The PDK used here is ASAP7 with modified .lib files: the timing, capacitance and power values were changed, while the .lef, .gds and wire RC files are unchanged. All results below are for the modified .lib, and differ from what the original PDK gives.

<file path="src/rtl/fc_argmax_if.sv">
// Score stream and result handshake between an FC layer and the argmax block.
// The slave modport is the argmax side; the master side drives scores and acknowledges results.
interface fc_argmax_if #(
  parameter int SCORE_W = 12,
  parameter int IDX_W   = 4
);
  logic               score_valid;
  logic [SCORE_W-1:0] score_in;
  logic               score_ready;
  logic               result_valid;
  logic               result_ack;
  logic [IDX_W-1:0]   class_out;
  logic [SCORE_W-1:0] max_score;
  logic               busy;

  modport master (
    output score_valid, score_in, result_ack,
    input  score_ready, result_valid, class_out, max_score, busy
  );

  modport slave (
    input  score_valid, score_in, result_ack,
    output score_ready, result_valid, class_out, max_score, busy
  );
endinterface

</file>
<file path="src/rtl/fc_argmax.sv">
// Streaming argmax over N_CLASS signed scores arriving in class order.
// The winner is held in HOLD until the consumer acknowledges it; ties keep the lowest index.
module fc_argmax #(
  parameter int N_CLASS = 10,
  parameter int SCORE_W = 12,
  parameter int IDX_W   = 4
) (
  input  logic        clk,
  input  logic        rst,
  input  logic        clear,
  fc_argmax_if.slave  bus
);

  typedef enum logic [1:0] {IDLE, ACCUM, HOLD} state_t;

  localparam logic [IDX_W-1:0] LAST_IDX = IDX_W'(N_CLASS - 1);

  state_t                    state, state_nxt;
  logic [IDX_W-1:0]          count;
  logic [IDX_W-1:0]          class_q;
  logic signed [SCORE_W-1:0] max_q;
  logic                      xfer;
  logic                      is_last;
  logic                      better;

  assign bus.score_ready  = (state != HOLD);
  assign bus.result_valid = (state == HOLD);
  assign bus.busy         = (state == ACCUM);
  assign bus.class_out    = class_q;
  assign bus.max_score    = max_q;

  assign xfer    = bus.score_valid && bus.score_ready;
  assign is_last = (count == LAST_IDX);
  // Both operands are signed and equal width, so the most-negative value compares without overflow.
  assign better  = $signed(bus.score_in) > max_q;

  always_ff @(posedge clk or posedge rst) begin
    // NOTE: sequential state uses non-blocking assignments so every register samples pre-edge values.
    if (rst) state <= IDLE;
    else     state <= state_nxt;
  end

  always_comb begin
    // NOTE: default first so no path through this block leaves state_nxt unassigned (no latch).
    state_nxt = state;
    unique case (state)
      IDLE:  if (xfer) state_nxt = (N_CLASS == 1) ? HOLD : ACCUM;
      ACCUM: if (xfer && is_last) state_nxt = HOLD;
      HOLD:  if (bus.result_ack) state_nxt = IDLE;
      default: state_nxt = IDLE;
    endcase
    if (clear) state_nxt = IDLE;
  end

  always_ff @(posedge clk or posedge rst) begin
    if (rst) begin
      count   <= '0;
      class_q <= '0;
      max_q   <= '0;
    end else if (clear) begin
      count   <= '0;
      class_q <= '0;
      max_q   <= '0;
    end else if (xfer) begin
      unique case (state)
        IDLE: begin
          max_q   <= $signed(bus.score_in);
          class_q <= '0;
          count   <= (N_CLASS == 1) ? '0 : IDX_W'(1);
        end
        ACCUM: begin
          if (better) begin
            max_q   <= $signed(bus.score_in);
            class_q <= count;
          end
          // Counter parks at zero after the last class instead of wrapping past N_CLASS-1.
          count <= is_last ? '0 : count + IDX_W'(1);
        end
        default: count <= '0;
      endcase
    end
  end

endmodule

</file>
<file path="src/flat_wrapper.sv">
// flat-port wrapper written by rule: the top's interface ports become plain ports
module fc_argmax_flat 
#(
  parameter int N_CLASS = 10,
  parameter int SCORE_W = 12,
  parameter int IDX_W   = 4
)
  (clk, rst, clear, bus_score_valid, bus_score_in, bus_result_ack, bus_score_ready, bus_result_valid, bus_class_out, bus_max_score, bus_busy);
  fc_argmax_if #(.SCORE_W(SCORE_W), .IDX_W(IDX_W)) bus_i ();
  input  logic clk;
  input  logic rst;
  input  logic clear;
  input wire logic [$bits(bus_i.score_valid)-1:0] bus_score_valid;
  input wire logic [$bits(bus_i.score_in)-1:0] bus_score_in;
  input wire logic [$bits(bus_i.result_ack)-1:0] bus_result_ack;
  output wire logic [$bits(bus_i.score_ready)-1:0] bus_score_ready;
  output wire logic [$bits(bus_i.result_valid)-1:0] bus_result_valid;
  output wire logic [$bits(bus_i.class_out)-1:0] bus_class_out;
  output wire logic [$bits(bus_i.max_score)-1:0] bus_max_score;
  output wire logic [$bits(bus_i.busy)-1:0] bus_busy;
  assign bus_i.score_valid = bus_score_valid;
  assign bus_i.score_in = bus_score_in;
  assign bus_i.result_ack = bus_result_ack;
  assign bus_score_ready = bus_i.score_ready;
  assign bus_result_valid = bus_i.result_valid;
  assign bus_class_out = bus_i.class_out;
  assign bus_max_score = bus_i.max_score;
  assign bus_busy = bus_i.busy;
  fc_argmax #(.N_CLASS(N_CLASS), .SCORE_W(SCORE_W), .IDX_W(IDX_W)) u_core (.clk(clk), .rst(rst), .clear(clear), .bus(bus_i));
endmodule
</file>
<file path="config.mk">
export PLATFORM = asap7
export DESIGN_NAME = fc_argmax_flat
export DESIGN_NICKNAME = d
export VERILOG_FILES = /design/src/rtl/fc_argmax_if.sv /design/src/rtl/fc_argmax.sv /design/src/flat_wrapper.sv
export SDC_FILE = /design/constraint.sdc
export NUM_CORES = 1
export LEC_CHECK = 0
export ABC_CLOCK_PERIOD_IN_PS = 980
export BUFFER_PORTS_ARGS = -buffer_cell BUFx4_ASAP7_75t_R
export CAP_MARGIN = 25
export CORE_AREA = 1 1 10.7 6.1
export CORNER = TC
export DETAILED_ROUTE_END_ITERATION = 7
export DIE_AREA = 0 0 11.7 7.1
export GPL_ROUTABILITY_DRIVEN = 1
export PLACE_DENSITY = 0.73
export RECOVER_POWER = 100
export SYNTH_ARGS = -nofsm -noshare
export SYNTH_HDL_FRONTEND = slang
export SYNTH_SLANG_ARGS = --single-unit
export TC_NLDM_LIB_FILES = /design/modified/asap7sc7p5t_AO_RVT_TT_nldm_211120.lib /design/modified/asap7sc7p5t_INVBUF_RVT_TT_nldm_220122.lib /design/modified/asap7sc7p5t_OA_RVT_TT_nldm_211120.lib /design/modified/asap7sc7p5t_SIMPLE_RVT_TT_nldm_211120.lib /design/modified/asap7sc7p5t_SEQ_RVT_TT_nldm_220123.lib
</file>
<file path="constraint.sdc">
# times in ps, capacitances in fF
create_clock -name clk -period 980 [get_ports clk]
set_clock_uncertainty 15 [all_clocks]
set_input_delay 147 -clock clk [delete_from_list [all_inputs] [get_ports clk]]
set_output_delay 147 -clock clk [all_outputs]
set_load 3 [all_outputs]
</file>
<file path="asap7_excerpts/config.mk">
# Excerpt of asap7/config.mk
# The design's config.mk overrides what is set with ?=.
export DONT_USE_CELLS          = *x1p*_ASAP7* *xp*_ASAP7*
export DONT_USE_CELLS          += SDF* ICG*
export IO_PLACER_H             ?= M4
export IO_PLACER_V             ?= M5
export PLACE_DENSITY ?= 0.60
export MIN_ROUTING_LAYER       ?= M2
export MIN_CLK_ROUTING_LAYER   ?= M4
export MAX_ROUTING_LAYER       ?= M7
</file>
<file path="asap7_excerpts/tech.lef">
# Excerpt of asap7/lef/asap7_tech_1x_201209.lef
LAYER M1
  TYPE ROUTING ;
  DIRECTION VERTICAL ;
  PITCH 0.036 ;
  WIDTH 0.018 ;
END M1
LAYER M2
  TYPE ROUTING ;
  DIRECTION HORIZONTAL ;
  WIDTH 0.018 ;
  PITCH 0.045 0.036 ;
END M2
LAYER M3
  TYPE ROUTING ;
  DIRECTION VERTICAL ;
  PITCH 0.036 ;
  WIDTH 0.018 ;
END M3
LAYER M4
  TYPE ROUTING ;
  DIRECTION HORIZONTAL ;
  PITCH 0.048 ;
  WIDTH 0.024 ;
END M4
LAYER M5
  TYPE ROUTING ;
  DIRECTION VERTICAL ;
  PITCH 0.048 ;
  WIDTH 0.024 ;
END M5
LAYER M6
  TYPE ROUTING ;
  DIRECTION HORIZONTAL ;
  PITCH 0.064 ;
  WIDTH 0.032 ;
END M6
LAYER M7
  TYPE ROUTING ;
  DIRECTION VERTICAL ;
  PITCH 0.064 ;
  WIDTH 0.032 ;
  TYPE ROUTING ;
  DIRECTION VERTICAL ;
END M7
# Excerpt of asap7/lef/asap7sc7p5t_28_R_1x_220121a.lef
SITE asap7sc7p5t
  CLASS CORE ;
  SIZE 0.054 BY 0.270 ;
END asap7sc7p5t
</file>
<file path="asap7_excerpts/setRC.tcl">
# Excerpt of asap7/setRC.tcl
# kohm/um and fF/um, for estimates until the routed wires are extracted.
set_layer_rc -layer M2 -resistance 4.62311E-02 -capacitance 1.84542E-01
set_layer_rc -layer M3 -resistance 3.63251E-02 -capacitance 1.53955E-01
set_layer_rc -layer M4 -resistance 2.03083E-02 -capacitance 1.89434E-01
set_layer_rc -layer M5 -resistance 1.93005E-02 -capacitance 1.71593E-01
set_layer_rc -layer M6 -resistance 1.18619E-02 -capacitance 1.76146E-01
set_layer_rc -layer M7 -resistance 1.25311E-02 -capacitance 1.47030E-01
set_wire_rc -signal -resistance 3.23151E-02 -capacitance 1.73323E-01
set_wire_rc -clock -resistance 5.13971E-02 -capacitance 1.44549E-01
</file>
<file path="asap7_excerpts/modified/cells.lib">
/* modified .lib (not the original values) */
/* An excerpt, not the whole library; the values are the modified ones that the flow read. Cells:
   for some kinds of gate, the type with the most total area after synthesis of the first run. Some
   cells of the worst setup path after layout of the first run are included. Some of that path's
   arcs have their delay table, with only the index points near the path's slews and loads. Where
   several tables fit an arc's edges, the slowest sets its delay; tables that set no delay on this
   path are left out. Further tables are examples, with their first few index points only. Units and
   nominal conditions, the same in each file, are given once. Everything else is left out. */
/* /design/modified/asap7sc7p5t_AO_RVT_TT_nldm_211120.lib (modified) */
library (asap7sc7p5t_AO_RVT_TT_nldm_211120) {
  delay_model : table_lookup;
  capacitive_load_unit (1,ff);
  leakage_power_unit : "1pW";
  time_unit : "1ps";
  voltage_unit : "1V";
  nom_voltage : 0.7;
  lu_table_template (delay_template_7x7_x1) {
    variable_1 : input_net_transition;
    variable_2 : total_output_net_capacitance;
  }
  power_lut_template (power_template_7x7_x1) {
    variable_1 : input_transition_time;
    variable_2 : total_output_net_capacitance;
  }
  cell (AO32x1_ASAP7_75t_R) {
    area : 0.11664;
    leakage_power () {
      value : 120.137;
    }
    pin (Y) {
      direction : output;
      function : "(A1 * A2 * A3) + (B1 * B2)";
      timing () {
        related_pin : "A1";
        timing_sense : positive_unate;
        timing_type : combinational;
        cell_rise (delay_template_7x7_x1) {
          index_1 ("5, 10, 20");
          index_2 ("0.72, 1.44, 2.88");
          values ( \
            "22.3486, 26.0552, 32.5494", \
            "23.6547, 27.4155, 33.9073", \
            "26.7533, 30.5041, 36.9955" \
          );
        }
      }
      internal_power () {
        related_pin : "B2";
        when : "(!A1 * !A2 * !A3 * B1)";
        rise_power (power_template_7x7_x1) {
          index_1 ("5, 10");
          index_2 ("0.72, 1.44, 2.88");
          values ( \
            "0.0811591, 0.0841026, 0.0871354", \
            "0.0791651, 0.0820747, 0.0851841" \
          );
        }
      }
    }
    pin (A1) {
      direction : input;
      capacitance : 0.703359;
    }
    pin (A2) {
      direction : input;
      capacitance : 0.583621;
    }
    pin (A3) {
      direction : input;
      capacitance : 0.651458;
    }
    pin (B1) {
      direction : input;
      capacitance : 0.620271;
    }
    pin (B2) {
      direction : input;
      capacitance : 0.561586;
    }
  }
}
/* /design/modified/asap7sc7p5t_INVBUF_RVT_TT_nldm_220122.lib (modified) */
library (asap7sc7p5t_INVBUF_RVT_TT_nldm_211120) {
  lu_table_template (delay_template_7x7_x1) {
    variable_1 : input_net_transition;
    variable_2 : total_output_net_capacitance;
  }
  cell (BUFx4_ASAP7_75t_R) {
    area : 0.10206;
    pin (Y) {
      direction : output;
      function : "A";
      timing () {
        related_pin : "A";
        timing_sense : positive_unate;
        timing_type : combinational;
        cell_fall (delay_template_7x7_x1) {
          index_1 ("5, 10");
          index_2 ("2.88, 5.76");
          values ( \
            "21.2498, 24.2034", \
            "22.5942, 25.5306" \
          );
        }
      }
    }
    pin (A) {
      direction : input;
      capacitance : 0.721926;
    }
  }
  cell (BUFx6f_ASAP7_75t_R) {
    area : 0.1458;
    leakage_power () {
      value : 270.12;
    }
    pin (Y) {
      direction : output;
      function : "A";
    }
    pin (A) {
      direction : input;
      capacitance : 1.61185;
    }
  }
  cell (INVx1_ASAP7_75t_R) {
    area : 0.04374;
    leakage_power () {
      value : 49.1124;
    }
    pin (Y) {
      direction : output;
      function : "!A";
      timing () {
        related_pin : "A";
        timing_sense : negative_unate;
        timing_type : combinational;
        cell_rise (delay_template_7x7_x1) {
          index_1 ("5, 10");
          index_2 ("0.72, 1.44");
          values ( \
            "7.32158, 10.4317", \
            "9.22132, 12.3129" \
          );
        }
      }
    }
    pin (A) {
      direction : input;
      capacitance : 0.960888;
    }
  }
}
/* /design/modified/asap7sc7p5t_OA_RVT_TT_nldm_211120.lib (modified) */
library (asap7sc7p5t_OA_RVT_TT_nldm_211120) {
  lu_table_template (delay_template_7x7_x1) {
    variable_1 : input_net_transition;
    variable_2 : total_output_net_capacitance;
  }
  cell (OAI22x1_ASAP7_75t_R) {
    area : 0.1458;
    leakage_power () {
      value : 110.845;
    }
    pin (Y) {
      direction : output;
      function : "(!A1 * !A2) + (!B1 * !B2)";
      timing () {
        related_pin : "A2";
        timing_sense : negative_unate;
        timing_type : combinational;
        when : "(!A1 * B1 * !B2)";
        cell_fall (delay_template_7x7_x1) {
          index_1 ("40, 80, 160");
          index_2 ("0.72, 1.44");
          values ( \
            "23.7386, 28.3677", \
            "30.3886, 36.5979", \
            "38.8405, 47.2772" \
          );
        }
      }
    }
    pin (A1) {
      direction : input;
      capacitance : 1.65892;
    }
    pin (A2) {
      direction : input;
      capacitance : 1.87271;
    }
    pin (B1) {
      direction : input;
      capacitance : 1.51706;
    }
    pin (B2) {
      direction : input;
      capacitance : 1.73877;
    }
  }
}
/* /design/modified/asap7sc7p5t_SIMPLE_RVT_TT_nldm_211120.lib (modified) */
library (asap7sc7p5t_SIMPLE_RVT_TT_nldm_211120) {
  lu_table_template (delay_template_7x7_x1) {
    variable_1 : input_net_transition;
    variable_2 : total_output_net_capacitance;
  }
  power_lut_template (power_template_7x7_x1) {
    variable_1 : input_transition_time;
    variable_2 : total_output_net_capacitance;
  }
  cell (AND3x1_ASAP7_75t_R) {
    area : 0.08748;
    pin (Y) {
      direction : output;
      function : "(A * B * C)";
      timing () {
        related_pin : "A";
        timing_sense : positive_unate;
        timing_type : combinational;
        cell_rise (delay_template_7x7_x1) {
          index_1 ("40, 80, 160");
          index_2 ("2.88, 5.76, 11.52, 23.04");
          values ( \
            "54.5271, 70.1529, 100.316, 160.319", \
            "63.3055, 79.2422, 109.804, 169.855", \
            "75.8748, 91.7297, 122.273, 182.943" \
          );
        }
      }
    }
    pin (A) {
      direction : input;
      capacitance : 0.737194;
    }
    pin (B) {
      direction : input;
      capacitance : 0.691269;
    }
    pin (C) {
      direction : input;
      capacitance : 0.690362;
    }
  }
  cell (AND5x2_ASAP7_75t_R) {
    area : 0.2916;
    leakage_power () {
      value : 101.897;
    }
    pin (Y) {
      direction : output;
      function : "(A * B * C * D * E)";
    }
    pin (A) {
      direction : input;
      capacitance : 1.24677;
    }
    pin (B) {
      direction : input;
      capacitance : 1.18621;
    }
    pin (C) {
      direction : input;
      capacitance : 1.22227;
    }
    pin (D) {
      direction : input;
      capacitance : 1.18452;
    }
    pin (E) {
      direction : input;
      capacitance : 1.16867;
    }
  }
  cell (MAJx2_ASAP7_75t_R) {
    area : 0.13122;
    leakage_power () {
      value : 145.514;
    }
    pin (Y) {
      direction : output;
      function : "(A * B) + (A * C) + (B * C)";
      timing () {
        related_pin : "A";
        timing_sense : positive_unate;
        timing_type : combinational;
        cell_rise (delay_template_7x7_x1) {
          index_1 ("5, 10");
          index_2 ("1.44, 2.88");
          values ( \
            "16.791, 19.7705", \
            "17.934, 20.9076" \
          );
        }
      }
    }
    pin (A) {
      direction : input;
      capacitance : 0.78288;
    }
    pin (B) {
      direction : input;
      capacitance : 1.4773;
    }
    pin (C) {
      direction : input;
      capacitance : 1.2563;
    }
  }
  cell (NAND2x1_ASAP7_75t_R) {
    area : 0.08748;
    leakage_power () {
      value : 72.9884;
    }
    pin (Y) {
      direction : output;
      function : "(!A) + (!B)";
      timing () {
        related_pin : "A";
        timing_sense : negative_unate;
        timing_type : combinational;
        cell_rise (delay_template_7x7_x1) {
          index_1 ("5, 10, 20");
          index_2 ("0.72, 1.44");
          values ( \
            "9.75447, 12.5408", \
            "11.3669, 14.2448", \
            "14.8057, 17.6292" \
          );
        }
      }
    }
    pin (A) {
      direction : input;
      capacitance : 1.0892;
    }
    pin (B) {
      direction : input;
      capacitance : 1.08936;
    }
  }
  cell (NOR2x1_ASAP7_75t_R) {
    area : 0.08748;
    leakage_power () {
      value : 45.9552;
    }
    pin (Y) {
      direction : output;
      function : "(!A * !B)";
      timing () {
        related_pin : "A";
        timing_sense : negative_unate;
        timing_type : combinational;
        cell_rise (delay_template_7x7_x1) {
          index_1 ("5, 10");
          index_2 ("0.72, 1.44");
          values ( \
            "13.1046, 17.066", \
            "15.2276, 19.2204" \
          );
        }
      }
    }
    pin (A) {
      direction : input;
      capacitance : 1.27173;
    }
    pin (B) {
      direction : input;
      capacitance : 1.29182;
    }
  }
  cell (OR4x1_ASAP7_75t_R) {
    area : 0.10206;
    leakage_power () {
      value : 57.7375;
    }
    pin (Y) {
      direction : output;
      function : "(A) + (B) + (C) + (D)";
      timing () {
        related_pin : "D";
        timing_sense : positive_unate;
        timing_type : combinational;
        cell_rise (delay_template_7x7_x1) {
          index_1 ("10, 20");
          index_2 ("5.76, 11.52");
          values ( \
            "51.3476, 82.8381", \
            "55.7902, 87.3017" \
          );
        }
      }
    }
    pin (A) {
      direction : input;
      capacitance : 0.637907;
    }
    pin (B) {
      direction : input;
      capacitance : 0.590485;
    }
    pin (C) {
      direction : input;
      capacitance : 0.586121;
    }
    pin (D) {
      direction : input;
      capacitance : 0.606938;
    }
  }
  cell (TIEHIx1_ASAP7_75t_R) {
    area : 0.04374;
    leakage_power () {
      value : 0.94698;
    }
    pin (H) {
      direction : output;
      function : "1";
    }
  }
  cell (XNOR2x2_ASAP7_75t_R) {
    area : 0.16038;
    leakage_power () {
      value : 260.191;
    }
    pin (Y) {
      direction : output;
      function : "(A * B) + (!A * !B)";
      internal_power () {
        related_pin : "B";
        when : "!A";
        rise_power (power_template_7x7_x1) {
          index_1 ("5, 10, 20");
          index_2 ("1.44, 2.88, 5.76");
          values ( \
            "0.41134, 0.417924, 0.424394", \
            "0.408015, 0.414326, 0.420559", \
            "0.403118, 0.409429, 0.416016" \
          );
        }
      }
    }
    pin (A) {
      direction : input;
      capacitance : 1.03101;
    }
    pin (B) {
      direction : input;
      capacitance : 0.996769;
    }
  }
  cell (XOR2x2_ASAP7_75t_R) {
    area : 0.16038;
    pin (Y) {
      direction : output;
      function : "(A * !B) + (!A * B)";
      timing () {
        related_pin : "B";
        timing_sense : negative_unate;
        timing_type : combinational;
        when : "A";
        cell_rise (delay_template_7x7_x1) {
          index_1 ("5, 10, 20");
          index_2 ("1.44, 2.88, 5.76");
          values ( \
            "43.9216, 49.0385, 57.834", \
            "46.2711, 51.3884, 60.1498", \
            "50.9482, 56.0648, 64.8522" \
          );
        }
      }
    }
    pin (A) {
      direction : input;
      capacitance : 0.976087;
    }
    pin (B) {
      direction : input;
      capacitance : 1.03035;
    }
  }
}
/* /design/modified/asap7sc7p5t_SEQ_RVT_TT_nldm_220123.lib (modified) */
library (asap7sc7p5t_SEQ_RVT_TT_nldm_220123) {
  lu_table_template (delay_template_7x7) {
    variable_1 : input_net_transition;
    variable_2 : total_output_net_capacitance;
  }
  power_lut_template (passive_power_template_7x1) {
    variable_1 : input_transition_time;
  }
  cell (DFFASRHQNx1_ASAP7_75t_R) {
    area : 0.37908;
    leakage_power () {
      value : 147.163;
    }
    pin (QN) {
      direction : output;
      function : "IQN";
      timing () {
        related_pin : "CLK";
        timing_sense : non_unate;
        timing_type : rising_edge;
        cell_rise (delay_template_7x7) {
          index_1 ("5, 10, 20");
          index_2 ("0.72, 1.44");
          values ( \
            "39.4902, 43.4839", \
            "40.8182, 44.8106", \
            "43.4019, 47.4076" \
          );
        }
      }
    }
    pin (CLK) {
      direction : input;
      capacitance : 0.536963;
      internal_power () {
        when : "(!D * !RESETN * !SETN * !QN)";
        rise_power (passive_power_template_7x1) {
          index_1 ("5, 10, 20");
          values ( \
            "0.277695, 0.274672, 0.269597" \
          );
        }
      }
    }
    pin (D) {
      direction : input;
      capacitance : 0.651548;
    }
    pin (RESETN) {
      direction : input;
      capacitance : 0.858156;
    }
    pin (SETN) {
      direction : input;
      capacitance : 1.25216;
    }
    ff (IQN,IQNN) {
      clear : "!SETN";
      clocked_on : "CLK";
      next_state : "!D";
      preset : "!RESETN";
    }
  }
}
</file>
Results with the modified .lib:
The excerpt's cells in the synthesized netlist of the first run:

Cells by type
* DFFASRHQNx1: count 22, area 8.340 µm²
* XNOR2x2: count 10, area 1.604 µm²
* AO32x1: count 13, area 1.516 µm²
* INVx1: count 27, area 1.181 µm²
* XOR2x2: count 5, area 0.802 µm²
* NAND2x1: count 8, area 0.700 µm²
* NOR2x1: count 7, area 0.612 µm²
* AND5x2: count 2, area 0.583 µm²
* OAI22x1: count 4, area 0.583 µm²
* OR4x1: count 5, area 0.510 µm²
* AND3x1: count 4, area 0.350 µm²
* BUFx6f: count 2, area 0.292 µm²
* MAJx2: count 1, area 0.131 µm²
* TIEHIx1: count 1, area 0.044 µm²
* types not in the excerpt (21): count 50, area 5.570 µm²
* total: count 161, area 22.818 µm²

Cell delays on the worst setup path of the routed design of the first run:

Loads are pin plus wire capacitance. Wire resistance can move a delay away from a plain table lookup.

* path type: in2reg
* arrival at the input port: 147.0 ps

Arcs
* BUFx4: timing arc A to Y, edges fall to fall, wire delay to the input 0.1 ps, input transition 0.2 ps, output load 4.75 fF, arc delay 21.7 ps
* XOR2x2: timing arc B to Y, edges fall to rise, wire delay to the input 0.2 ps, input transition 13.6 ps, output load 0.70 fF, arc delay 45.3 ps
* AND5x1: timing arc E to Y, edges rise to rise, wire delay to the input 0.0 ps, input transition 13.4 ps, output load 3.70 fF, arc delay 70.7 ps
* AND5x2: timing arc A to Y, edges rise to rise, wire delay to the input 0.5 ps, input transition 55.8 ps, output load 0.63 fF, arc delay 53.7 ps
* OR4x1: timing arc D to Y, edges rise to rise, wire delay to the input 0.0 ps, input transition 18.4 ps, output load 6.86 fF, arc delay 60.9 ps
* AND3x1: timing arc A to Y, edges rise to rise, wire delay to the input 0.3 ps, input transition 90.8 ps, output load 8.33 fF, arc delay 93.9 ps
* OAI22x1: timing arc A2 to Y, edges rise to fall, wire delay to the input 1.1 ps, input transition 108.3 ps, output load 0.81 fF, arc delay 34.2 ps

* data arrival time: 529.8 ps
* required time: 999.0 ps
* setup slack: 469.2 ps

Results with the modified .lib:
==> metrics.cfg, run 1 <==
[clock_network]
clock-sinks=22
htree_levels=1
cts_resized=0
tritoncts=done
cts_root_buf=BUFx2
post-cts-setup-buffer-count=0
clk_pin_slew_ps=33
numCtsBuffers=3
hold_buffers=0
clkLatencyLatePin_ps=41
clk_path_buf_depth=2

[sta]
setup_tns_ps=0
worstMarginPinSlew_ps=225
fin_crit_sh=0.521
maxSlewHeadroom=0.296
rsz0062_at_grt=false
final_max_slew_viol_count=0
layout_min_cycle_time_ps=511
setup_viol=0
hold_viol_final=0
fmax_mhz=1960
holdWs_ps=39.4

[cells_and_area]
drive_above_1_share=0.369
n_fill_cell=257
antenna_cells=0
final_cells=250
fin_nets=232
area_growth_pct=21.9

[grt]
grt_overflow=0
grt.total_usage=0.0702
grt_first_pass_wirelength_um=746
grt_pass1_vias=1563
grt_max_degree=23

[route]
wl_m4_um=53
vias=1695
drtPass1Iterations=4
wl_per_cell_um=1.83
wl_m3_um=202
m2_length_um=188
antenna_left=0
route.detailed.drc=0
finalWirelength_um=457
viasPerCell=6.78
drt_iter0_markers=35

[synthesis]
ys_seq_area_frac=0.365
ys_seq_elements=22
yosysUniqueCellTypes=35
synth_commonest_cells=INVx1, DFFASRHQNx1, AO32x1
syn_area_per_cell_um2=0.142
ys_warn_count=1
synth_top_area_frac=0.365
synth_ff_type=DFFASRHQNx1
synth_area_leaders=DFFASRHQNx1, XNOR2x2, AO32x1
syn-instance-count=161
synth_most_common_cell=INVx1
synth_top_area_cell=DFFASRHQNx1
mappedNetlistArea_um2=22.8
synthArstFlopShare=1.00

[die]
dieWidth_um=11.7
io_pins=36
die_h_um=7.10
fp.coreArea_um2=47.0
die_area_um2=83.1
row_count=18
initial_core_util=0.486

[setup_path]
critPathCaptureType=flop
critPathArrivalTime_ps=530
required_ps=999
crit_fanout=5
critPathKind=input pin to flop
setup.worst_path.start_class=input pin

[outcome]
status=finished clean

[placed_design]
hpwlAfterDp_um=369
routabilityCongestion=0.564
io_buffers=35
dp.cells=246

[min_path]
hold_path.class=flop to flop

[flow_run]
max_cap_violations=0

[pwr]
power_leakage_nw=14.9
max-vdd-ir-drop_uv=802
p_per_area_nw_per_um2=2880

cell usage in the layout, fill, tap and decap left out, drive strengths merged:
| cell | instances |
|---|---|
| BUF | 39 |
| INV | 27 |
| DFFASRHQN | 22 |
| TIEHI | 22 |
| AO32 | 13 |
| XNOR2 | 10 |
| AO21 | 10 |
| NAND2 | 8 |
| NOR2 | 7 |
| AND2 | 7 |
| OR4 | 6 |
| XOR2 | 5 |
| OR2 | 5 |
| OA21 | 4 |
| AND3 | 4 |
| OAI22 | 4 |
| AND4 | 3 |
| OR3 | 3 |
| AO22 | 2 |
| OA211 | 2 |
| AO211 | 2 |
| NAND3 | 2 |
| AND5 | 2 |
| MAJ | 1 |
| AO222 | 1 |
| NOR3 | 1 |
| AOI211 | 1 |
| AO31 | 1 |
where the power goes:
group          total, mW  internal [mW]  switching (mW)
registers         0.0272         0.0221         0.00513
logic             0.0374         0.0164          0.0209
clock network     0.0155        0.00634         0.00912
total             0.0801         0.0449          0.0352
state kept, by name (all words and copies together), names as in the netlist:
signal / count
u_core.bus.max_score: 12
u_core.bus.class_out: 4
u_core.count: 4
u_core.state: 2
stage by stage:
stage / area, um2 / utilization / worst slack [ps] / total power [mW]
global placement: 27.6 / 0.588 / 470 / 0.0648
global route: 27.8 / 0.592 / 465 / 0.0830
CTS: 28.0 / 0.597 / 508 / 0.0806
floorplan: 23.7 / - / 532 / 0.0571
detailed placement: 27.6 / 0.588 / 462 / 0.0654
finish: 27.8 / 0.592 / 469 / 0.0801
area by class of cell:
| cell class | instances | area (um2) | share of cell area |
|---|---|---|---|
| Tie cell | 22 | 0.962 | 0.0346 |
| Timing Repair Buffer | 35 | 3.54 | 0.127 |
| Inverter | 27 | 1.18 | 0.0425 |
| Tap cell | 36 | 1.05 | 0.0377 |
| Clock buffer | 4 | 0.394 | 0.0142 |
| Multi-Input combinational cell | 104 | 12.3 | 0.444 |
| Sequential cell | 22 | 8.34 | 0.300 |
path summary, 6_finish.rpt:
path | from | to | slack (ps) | cells past startpoint
min in group asynchronous | rst | u_core.bus.max_score[9]$_DFFE_PP0P_ | 156 | 2
hold / removal | u_core.bus.class_out[2]$_DFFE_PP0P_ | u_core.bus.class_out[2]$_DFFE_PP0P_ | 39 | 1
setup / recovery | bus_score_in[8] | u_core.bus.class_out[0]$_DFFE_PP0P_ | 469 | 7
max in group asynchronous | rst | u_core.state[0]$_DFFE_PP0P_ | 758 | 2
hold reg to reg | u_core.bus.class_out[2]$_DFFE_PP0P_ | u_core.bus.class_out[2]$_DFFE_PP0P_ | 39 | 1
setup reg to reg | u_core.bus.max_score[8]$_DFFE_PP0P_ | u_core.bus.class_out[0]$_DFFE_PP0P_ | 522 | 6
worst max-delay path, stage by stage:
cell,delay [ps]
BUFx4,22
XOR2x2,45
AND5x1,71
AND5x2,54
OR4x1,61
AND3x1,94
OAI22x1,34
per-layer routing:
metal,vias to the layer above,part of all wire,track usage
M1,647,-,-
M2,915,0.41,0.170
M3,113,0.44,0.129
M4,20,0.12,0.0291
M5,0,0.028,0.0162
M6,0,0,0
M7,-,0,0
kinds of logic (layout without fill, tap and decap cells):
family,Yosys count,count (layout),share of synthesized area
simple gates,48,48,0.222
compound gates,40,40,0.217
buf+inv,34,66,0.0831
flops,22,22,0.365
xor+xnor,15,15,0.105
fa+ha+maj,1,1,0.00575
other cells,1,22,0.00192
Note: power is estimated with default switching activity, not from simulation.
==> run 2: changes to the inputs <==
--- a/config.mk
+++ b/config.mk
@@ -5,15 +5,16 @@
 export SDC_FILE = /design/constraint.sdc
 export NUM_CORES = 1
 export LEC_CHECK = 0
-export ABC_CLOCK_PERIOD_IN_PS = 980
+export ABC_AREA = 1
+export ABC_CLOCK_PERIOD_IN_PS = 430
 export BUFFER_PORTS_ARGS = -buffer_cell BUFx4_ASAP7_75t_R
 export CAP_MARGIN = 25
-export CORE_AREA = 1 1 10.7 6.1
+export CORE_AREA = 1 1 11.8 6.7
 export CORNER = TC
 export DETAILED_ROUTE_END_ITERATION = 7
-export DIE_AREA = 0 0 11.7 7.1
+export DIE_AREA = 0 0 12.8 7.7
 export GPL_ROUTABILITY_DRIVEN = 1
-export PLACE_DENSITY = 0.73
+export PLACE_DENSITY = 0.75
 export RECOVER_POWER = 100
 export SYNTH_ARGS = -nofsm -noshare
 export SYNTH_HDL_FRONTEND = slang
==> constraint.sdc (replaced) <==
# times in ps, capacitances in fF
create_clock -name clk -period 430 [get_ports clk]
set_clock_uncertainty 15 [all_clocks]
set_input_delay 64.5 -clock clk [delete_from_list [all_inputs] [get_ports clk]]
set_output_delay 64.5 -clock clk [all_outputs]
set_load 3 [all_outputs]
Results with the modified .lib:
==> run 2 against run 1 <==
Die area increased by 19%. Worst hold slack better by 12 ps. Synthesized cell count increased by 47%. Sequential power grew to 2.8 times the previous value. Non-clock buffer count grew 4. Sequential share of layout area down 5.7 points. Global-route usage decreased by 0.55 points.
==> metrics.cfg, run 2 <==
[outcome]
status=finished clean

[route]
antenna_left=0  ; unchanged
drt_iter0_markers=22  ; -37%
finalWirelength_um=486  ; +6.3%
route.detailed.drc=0  ; unchanged
vias=1913  ; +13%
wl_m3_um=213  ; +5.4%
viasPerCell=5.73  ; -16%
m2_length_um=210  ; +12%
drtPass1Iterations=3  ; -1
wl_per_cell_um=1.46  ; -20%
wl_m4_um=51  ; -3.8%

[min_path]
hold_path_depth=3  ; +2
min-delay-start=u_core.bus.class_out[3]$_DFFE_PP0P_
worstHoldEndpoint=u_core.bus.class_out[3]$_DFFE_PP0P_
hold_path.class=flop to flop

[grt]
grt.total_usage=0.0647  ; -0.00547
grt_max_degree=23  ; unchanged
grt_overflow=0  ; unchanged
grt_pass1_vias=1789  ; +14%
grt_first_pass_wirelength_um=815  ; +9.2%

[synthesis]
synth_top_area_cell=DFFASRHQNx1
synth_most_common_cell=NAND2x1
mappedNetlistArea_um2=28.6  ; +25%
synth_commonest_cells=NAND2x1, INVx1, NAND2x2
synth_area_leaders=DFFASRHQNx1, NAND2x1, NAND2x2
synth_ff_type=DFFASRHQNx1
syn_area_per_cell_um2=0.121  ; -14%
synthArstFlopShare=1.00  ; unchanged
ys_warn_count=1  ; unchanged
syn-instance-count=236  ; +47%
yosysUniqueCellTypes=27  ; -23%
ys_seq_area_frac=0.292  ; -0.0740
ys_seq_elements=22  ; unchanged
synth_top_area_frac=0.292  ; -0.0740

[placed_design]
io_buffers=35  ; unchanged
routabilityCongestion=0.507  ; -10%
hpwlAfterDp_um=390  ; +5.8%

[clock_network]
hold_buffers=0  ; unchanged
cts_root_buf=BUFx4
htree_levels=1  ; unchanged
clock-sinks=22  ; unchanged
cts_resized=0  ; unchanged
clk_pin_slew_ps=22  ; -11 ps
clk_path_buf_depth=2  ; unchanged
tritoncts=done
clkLatencyLatePin_ps=45  ; +4 ps
post-cts-setup-buffer-count=0  ; unchanged
numCtsBuffers=3  ; unchanged

[cells_and_area]
fin_nets=312  ; +34%
drive_above_1_share=0.276  ; -0.0936
final_cell_mix=NAND2x1, INVx1, BUFx4
layout_commonest_cell=NAND2x1
n_fill_cell=351  ; +37%
area_growth_pct=19.9
multi_input_area_um2=16.9  ; +37%
antenna_cells=0  ; unchanged
largest_register_ffs=12  ; unchanged
regArea_um2=8.34  ; unchanged

[pwr]
power_leakage_nw=17.9  ; +20%
max-vdd-ir-drop_uv=4980  ; +520%
power_uw=254  ; +220%
p_per_area_nw_per_um2=7390  ; +160%

[setup_path]
path_buf_inv=2  ; +1
cp_common_cell=NAND2x1
critPathCaptureType=flop
rr_endpoint=u_core.bus.class_out[1]$_DFFE_PP0P_
reg2reg_slack_ps=60  ; -462 ps
setup.worst_path.start_class=flop
reg2reg_depth=12  ; +6
slowest_stage=DFFASRHQNx1
slowest_delay_ps=60  ; -34 ps
critPathKind=flop to flop
crit_chain=INVx1, NAND2x1, NAND2x1, NAND2x1, AOI211x1, NAND2x1, NAND3x1, NAND2x1, NAND2x2, BUFx2, NAND3x1, NAND2x2
critical_path.top_delay_family=simple AND/OR/NAND/NOR gates
critPathArrivalTime_ps=387  ; -143 ps
r2r_start=u_core.bus.max_score[8]$_DFFE_PP0P_
required_ps=447  ; -552 ps
crit_fanout=16  ; +11

[sta]
rsz0062_at_grt=false
final_max_slew_viol_count=0  ; unchanged
setup_viol=0  ; unchanged
hold_viol_final=0  ; unchanged
fin_crit_sh=0.861
worstMarginPinSlew_ps=233  ; +7.32 ps
maxSlewHeadroom=0.273  ; -0.0229
setup_tns_ps=0  ; unchanged
fmax_mhz=2700
layout_min_cycle_time_ps=370

[die]
die_area_um2=98.6  ; +19%
initial_core_util=0.493  ; +0.00724
dieWidth_um=12.8  ; +9.4%
io_pins=36  ; unchanged
die_h_um=7.70  ; +8.5%
fp.coreArea_um2=58.0  ; +24%
row_count=20  ; +2

[flow_run]
max_cap_violations=0  ; unchanged

## run 2: layer usage
layer  global-route usage  share of wire
M6                      0              0
M5                 0.0131          0.023
M7                      0              0
M4                 0.0272           0.10
M2                  0.161           0.43
M3                  0.116           0.44
## run 2: stage by stage
| stage | util | hold slack, ps | std cells | cell area [um2] | worst slack, ps |
|---|---|---|---|---|---|
| finish | 0.591 | 51.1 | 334 | 34.3 | 59.9 |
| global route | 0.591 | 54.0 | 334 | 34.3 | 47.9 |
| detailed placement | 0.586 | 51.3 | 330 | 34.0 | 58.0 |
| CTS | 0.594 | 51.2 | 334 | 34.5 | 84.1 |
| global placement | 0.586 | 50.3 | 330 | 34.0 | 65.2 |
| floorplan | - | 51.9 | 257 | 29.5 | 88.6 |
## run 2: report_power, final
group / total, mW / internal [mW] / leakage (nW) / switching (mW)
Sequential: 0.0750 / 0.0594 / 1.73 / 0.0156
Combinational: 0.138 / 0.0447 / 15.7 / 0.0929
Clock: 0.0410 / 0.0197 / 0.394 / 0.0213
Total: 0.254 / 0.124 / 17.9 / 0.130
## run 2: cell families after synthesis
| kind of cell | count (synthesis) | share of synthesized area |
|---|---|---|
| adder cells (fa/ha/maj) | 3 | 0.0138 |
| AO/OA/AOI/OAI | 11 | 0.0428 |
| AND/OR/NAND/NOR | 133 | 0.505 |
| buffers and inverters | 61 | 0.116 |
| other | 1 | 0.00153 |
| flip-flops | 22 | 0.292 |
| XOR/XNOR | 5 | 0.0291 |
## run 2: how the worst max path moves through the flow
stage | depth (start not counted) | slack [ps] | to | from
global route | 12 | 48 | u_core.bus.class_out[0]$_DFFE_PP0P_ | u_core.bus.max_score[8]$_DFFE_PP0P_
global placement | 14 | 65 | u_core.bus.max_score[7]$_DFFE_PP0P_ | bus_score_in[6]
floorplan | 13 | 89 | u_core.bus.max_score[9]$_DFFE_PP0P_ | bus_score_in[6]
CTS | 13 | 84 | u_core.bus.class_out[1]$_DFFE_PP0P_ | u_core.bus.max_score[5]$_DFFE_PP0P_
detailed placement | 14 | 58 | u_core.bus.max_score[4]$_DFFE_PP0P_ | bus_score_in[6]
finish | 12 | 60 | u_core.bus.class_out[1]$_DFFE_PP0P_ | u_core.bus.max_score[8]$_DFFE_PP0P_
## run 2: area by class of cell
cell class | count | area share
Multi-Input combinational cell | 152 | 0.493
Sequential cell | 22 | 0.243
Timing Repair Buffer | 39 | 0.116
Inverter | 55 | 0.0727
Tap cell | 40 | 0.0340
Tie cell | 22 | 0.0280
Clock buffer | 4 | 0.0140
## run 2: worst register-to-register path: stages (launching register included)
cell         delay [ps]
DFFASRHQNx1          60
INVx1                35
NAND2x1              15
NAND2x1              16
NAND2x1              16
AOI211x1             30
NAND2x1              17
NAND3x1              16
NAND2x1              15
NAND2x2              16
BUFx2                58
NAND3x1              32
NAND2x2              18
==> run 3: changes to the inputs <==
==> constraint.sdc (replaced) <==
# times in ps, capacitances in fF
create_clock -name clk -period 430 [get_ports clk]
set_clock_uncertainty 15 [all_clocks]
set_input_delay 21.5 -clock clk [delete_from_list [all_inputs] [get_ports clk]]
set_output_delay 21.5 -clock clk [all_outputs]
set_load 3 [all_outputs]
Results with the modified .lib:
==> run 3 against run 2 <==
First-iteration DRC count unchanged. Combinational power barely moved. Sequential power about the same. Final cell count decreased by 0.30%. Power is 0.31% lower. Setup slack improved by 1.9 ps. Register-to-register slack better by 2 ps. Via count increased by 0.26%. Clock power barely moved. Worst hold slack got worse by 40 ps. Sequential share of layout area rose by 0.062 points. Largest cell class unchanged. Largest power group unchanged.
==> metrics.cfg, run 3 (same netlist as run 2, synthesis figures left out) <==
[outcome]
status=finished clean

[die]
dieWidth_um=12.8  ; unchanged
initial_core_util=0.493  ; unchanged
die_area_um2=98.6  ; unchanged
die_h_um=7.70  ; unchanged
fp.coreArea_um2=58.0  ; unchanged
io_pins=36  ; unchanged
row_count=20  ; unchanged

[setup_path]
required_ps=446  ; about the same
critPathKind=flop to flop
critPathArrivalTime_ps=384  ; -3 ps
setup.worst_path.start_class=flop
crit_fanout=16  ; unchanged
r2r_start=u_core.bus.max_score[8]$_DFFE_PP0P_
critPathLaunch=u_core.bus.max_score[8]$_DFFE_PP0P_
reg2reg_slack_ps=62  ; +2 ps
rr_endpoint=u_core.bus.max_score[1]$_DFFE_PP0P_
critPathCaptureType=flop
reg2reg_depth=12  ; unchanged

[clock_network]
numCtsBuffers=3  ; unchanged
hold_buffers=0  ; unchanged
clock-sinks=22  ; unchanged
cts_resized=0  ; unchanged
htree_levels=1  ; unchanged
clk_path_buf_depth=2  ; unchanged
post-cts-setup-buffer-count=0  ; unchanged
cts_root_buf=BUFx4
clkLatencyLatePin_ps=45  ; about the same
clk_pin_slew_ps=22  ; about the same
tritoncts=done

[grt]
grt_max_degree=23  ; unchanged
grt_overflow=0  ; unchanged
grt_first_pass_wirelength_um=791  ; -2.9%
grt.total_usage=0.0631  ; -0.00161
grt_pass1_vias=1810  ; +1.2%

[min_path]
worstHoldEndpoint=u_core.state[1]$_DFFE_PP0P_
hold_path_depth=3  ; unchanged
min-delay-start=bus_result_ack
hold_path.class=input pin to flop

[pwr]
max-vdd-ir-drop_uv=4000  ; -20%
power_uw=253  ; -0.31%
p_per_area_nw_per_um2=7390  ; about the same
power_leakage_nw=17.8  ; -0.38%

[cells_and_area]
antenna_cells=0  ; unchanged
fin_nets=311  ; -0.32%
drive_above_1_share=0.273  ; -0.00247
fin_area_um2=34.2  ; -0.25%
largest_register_ffs=12  ; unchanged
final_cell_mix=NAND2x1, INVx1, BUFx4
area_growth_pct=19.6
layout_commonest_cell=NAND2x1

[sta]
setup_tns_ps=0  ; unchanged
setup_viol=0  ; unchanged
fin_crit_sh=0.856  ; -0.00441
layout_min_cycle_time_ps=368  ; -1.90 ps
fmax_mhz=2720  ; +0.52%
hold_viol_final=0  ; unchanged
maxSlewHeadroom=0.260  ; -0.0128
rsz0062_at_grt=false
worstMarginPinSlew_ps=237  ; +4.09 ps
final_max_slew_viol_count=0  ; unchanged

[route]
antenna_left=0  ; unchanged
viasPerCell=5.76  ; +0.56%
wl_m3_um=199  ; -6.6%
m2_length_um=216  ; +2.9%
vias=1918  ; +0.26%
wl_m4_um=44  ; -14%
route.detailed.drc=0  ; unchanged
wl_per_cell_um=1.42  ; -2.4%
drtPass1Iterations=3  ; unchanged
drt_iter0_markers=22  ; unchanged
finalWirelength_um=473  ; -2.7%

[flow_run]
max_cap_violations=0  ; unchanged

[placed_design]
hpwlAfterDp_um=382  ; -2.2%
placedInstanceArea_um2=33.9  ; -0.26%
io_buffers=35  ; unchanged
routabilityCongestion=0.528  ; +4.1%

## run 3: changes by cell type in the layout (fill, tap and decap cells not counted), sizes merged
cell / previous run / this run
BUF: 43 / 42
## run 3: through the flow
step                setup WS, ps  cells  hold WS [ps]   util
floorplan                   90.2    257          36.4      -
global placement            90.5    329          50.7  0.585
detailed placement          84.8    329          50.5  0.585
CTS                         85.7    333          10.3  0.593
global route                51.5    333          11.7  0.590
finish                      61.8    333          11.6  0.590
## run 3: worst max path at each step
stage	to	slack, ps	cells after the start
floorplan	u_core.bus.max_score[9]$_DFFE_PP0P_	90	13
global placement	u_core.bus.max_score[11]$_DFFE_PP0P_	90	13
detailed placement	u_core.bus.max_score[4]$_DFFE_PP0P_	85	13
CTS	u_core.bus.max_score[7]$_DFFE_PP0P_	86	13
global route	u_core.bus.max_score[1]$_DFFE_PP0P_	52	12
finish	u_core.bus.max_score[1]$_DFFE_PP0P_	62	12
## run 3: critical path, stage by stage (launching register included)
cell         delay, ps
DFFASRHQNx1         60
INVx1               35
NAND2x1             16
NAND2x1             16
NAND2x1             16
AOI211x1            29
NAND2x1             17
NAND3x1             16
NAND2x1             15
NAND2x2             16
BUFx2               57
NAND3x1             25
NAND2x2             17
## run 3: cell type report
| class | count | area (um2) |
|---|---|---|
| fillers | 348 | 23.8 |
| multi-input cells | 152 | 16.9 |
| flip-flops and latches | 22 | 8.34 |
| repair buffers | 38 | 3.88 |
| inverters | 55 | 2.49 |
| well taps | 40 | 1.17 |
| tie cells | 22 | 0.962 |
| clock buffers | 4 | 0.481 |
## run 3: metal layers
metal	GRT usage	up-vias	part of all wire
M7	0	-	0
M6	0	0	0
M5	0.0122	0	0.025
M4	0.0276	19	0.093
M3	0.108	87	0.42
M2	0.161	1032	0.46
M1	-	780	-
## run 3: power breakdown
group / internal (mW) / total (mW) / leakage (nW) / switching (mW)
logic: 0.0445 / 0.137 / 15.7 / 0.0924
registers: 0.0594 / 0.0751 / 1.73 / 0.0157
clock network: 0.0197 / 0.0408 / 0.394 / 0.0211
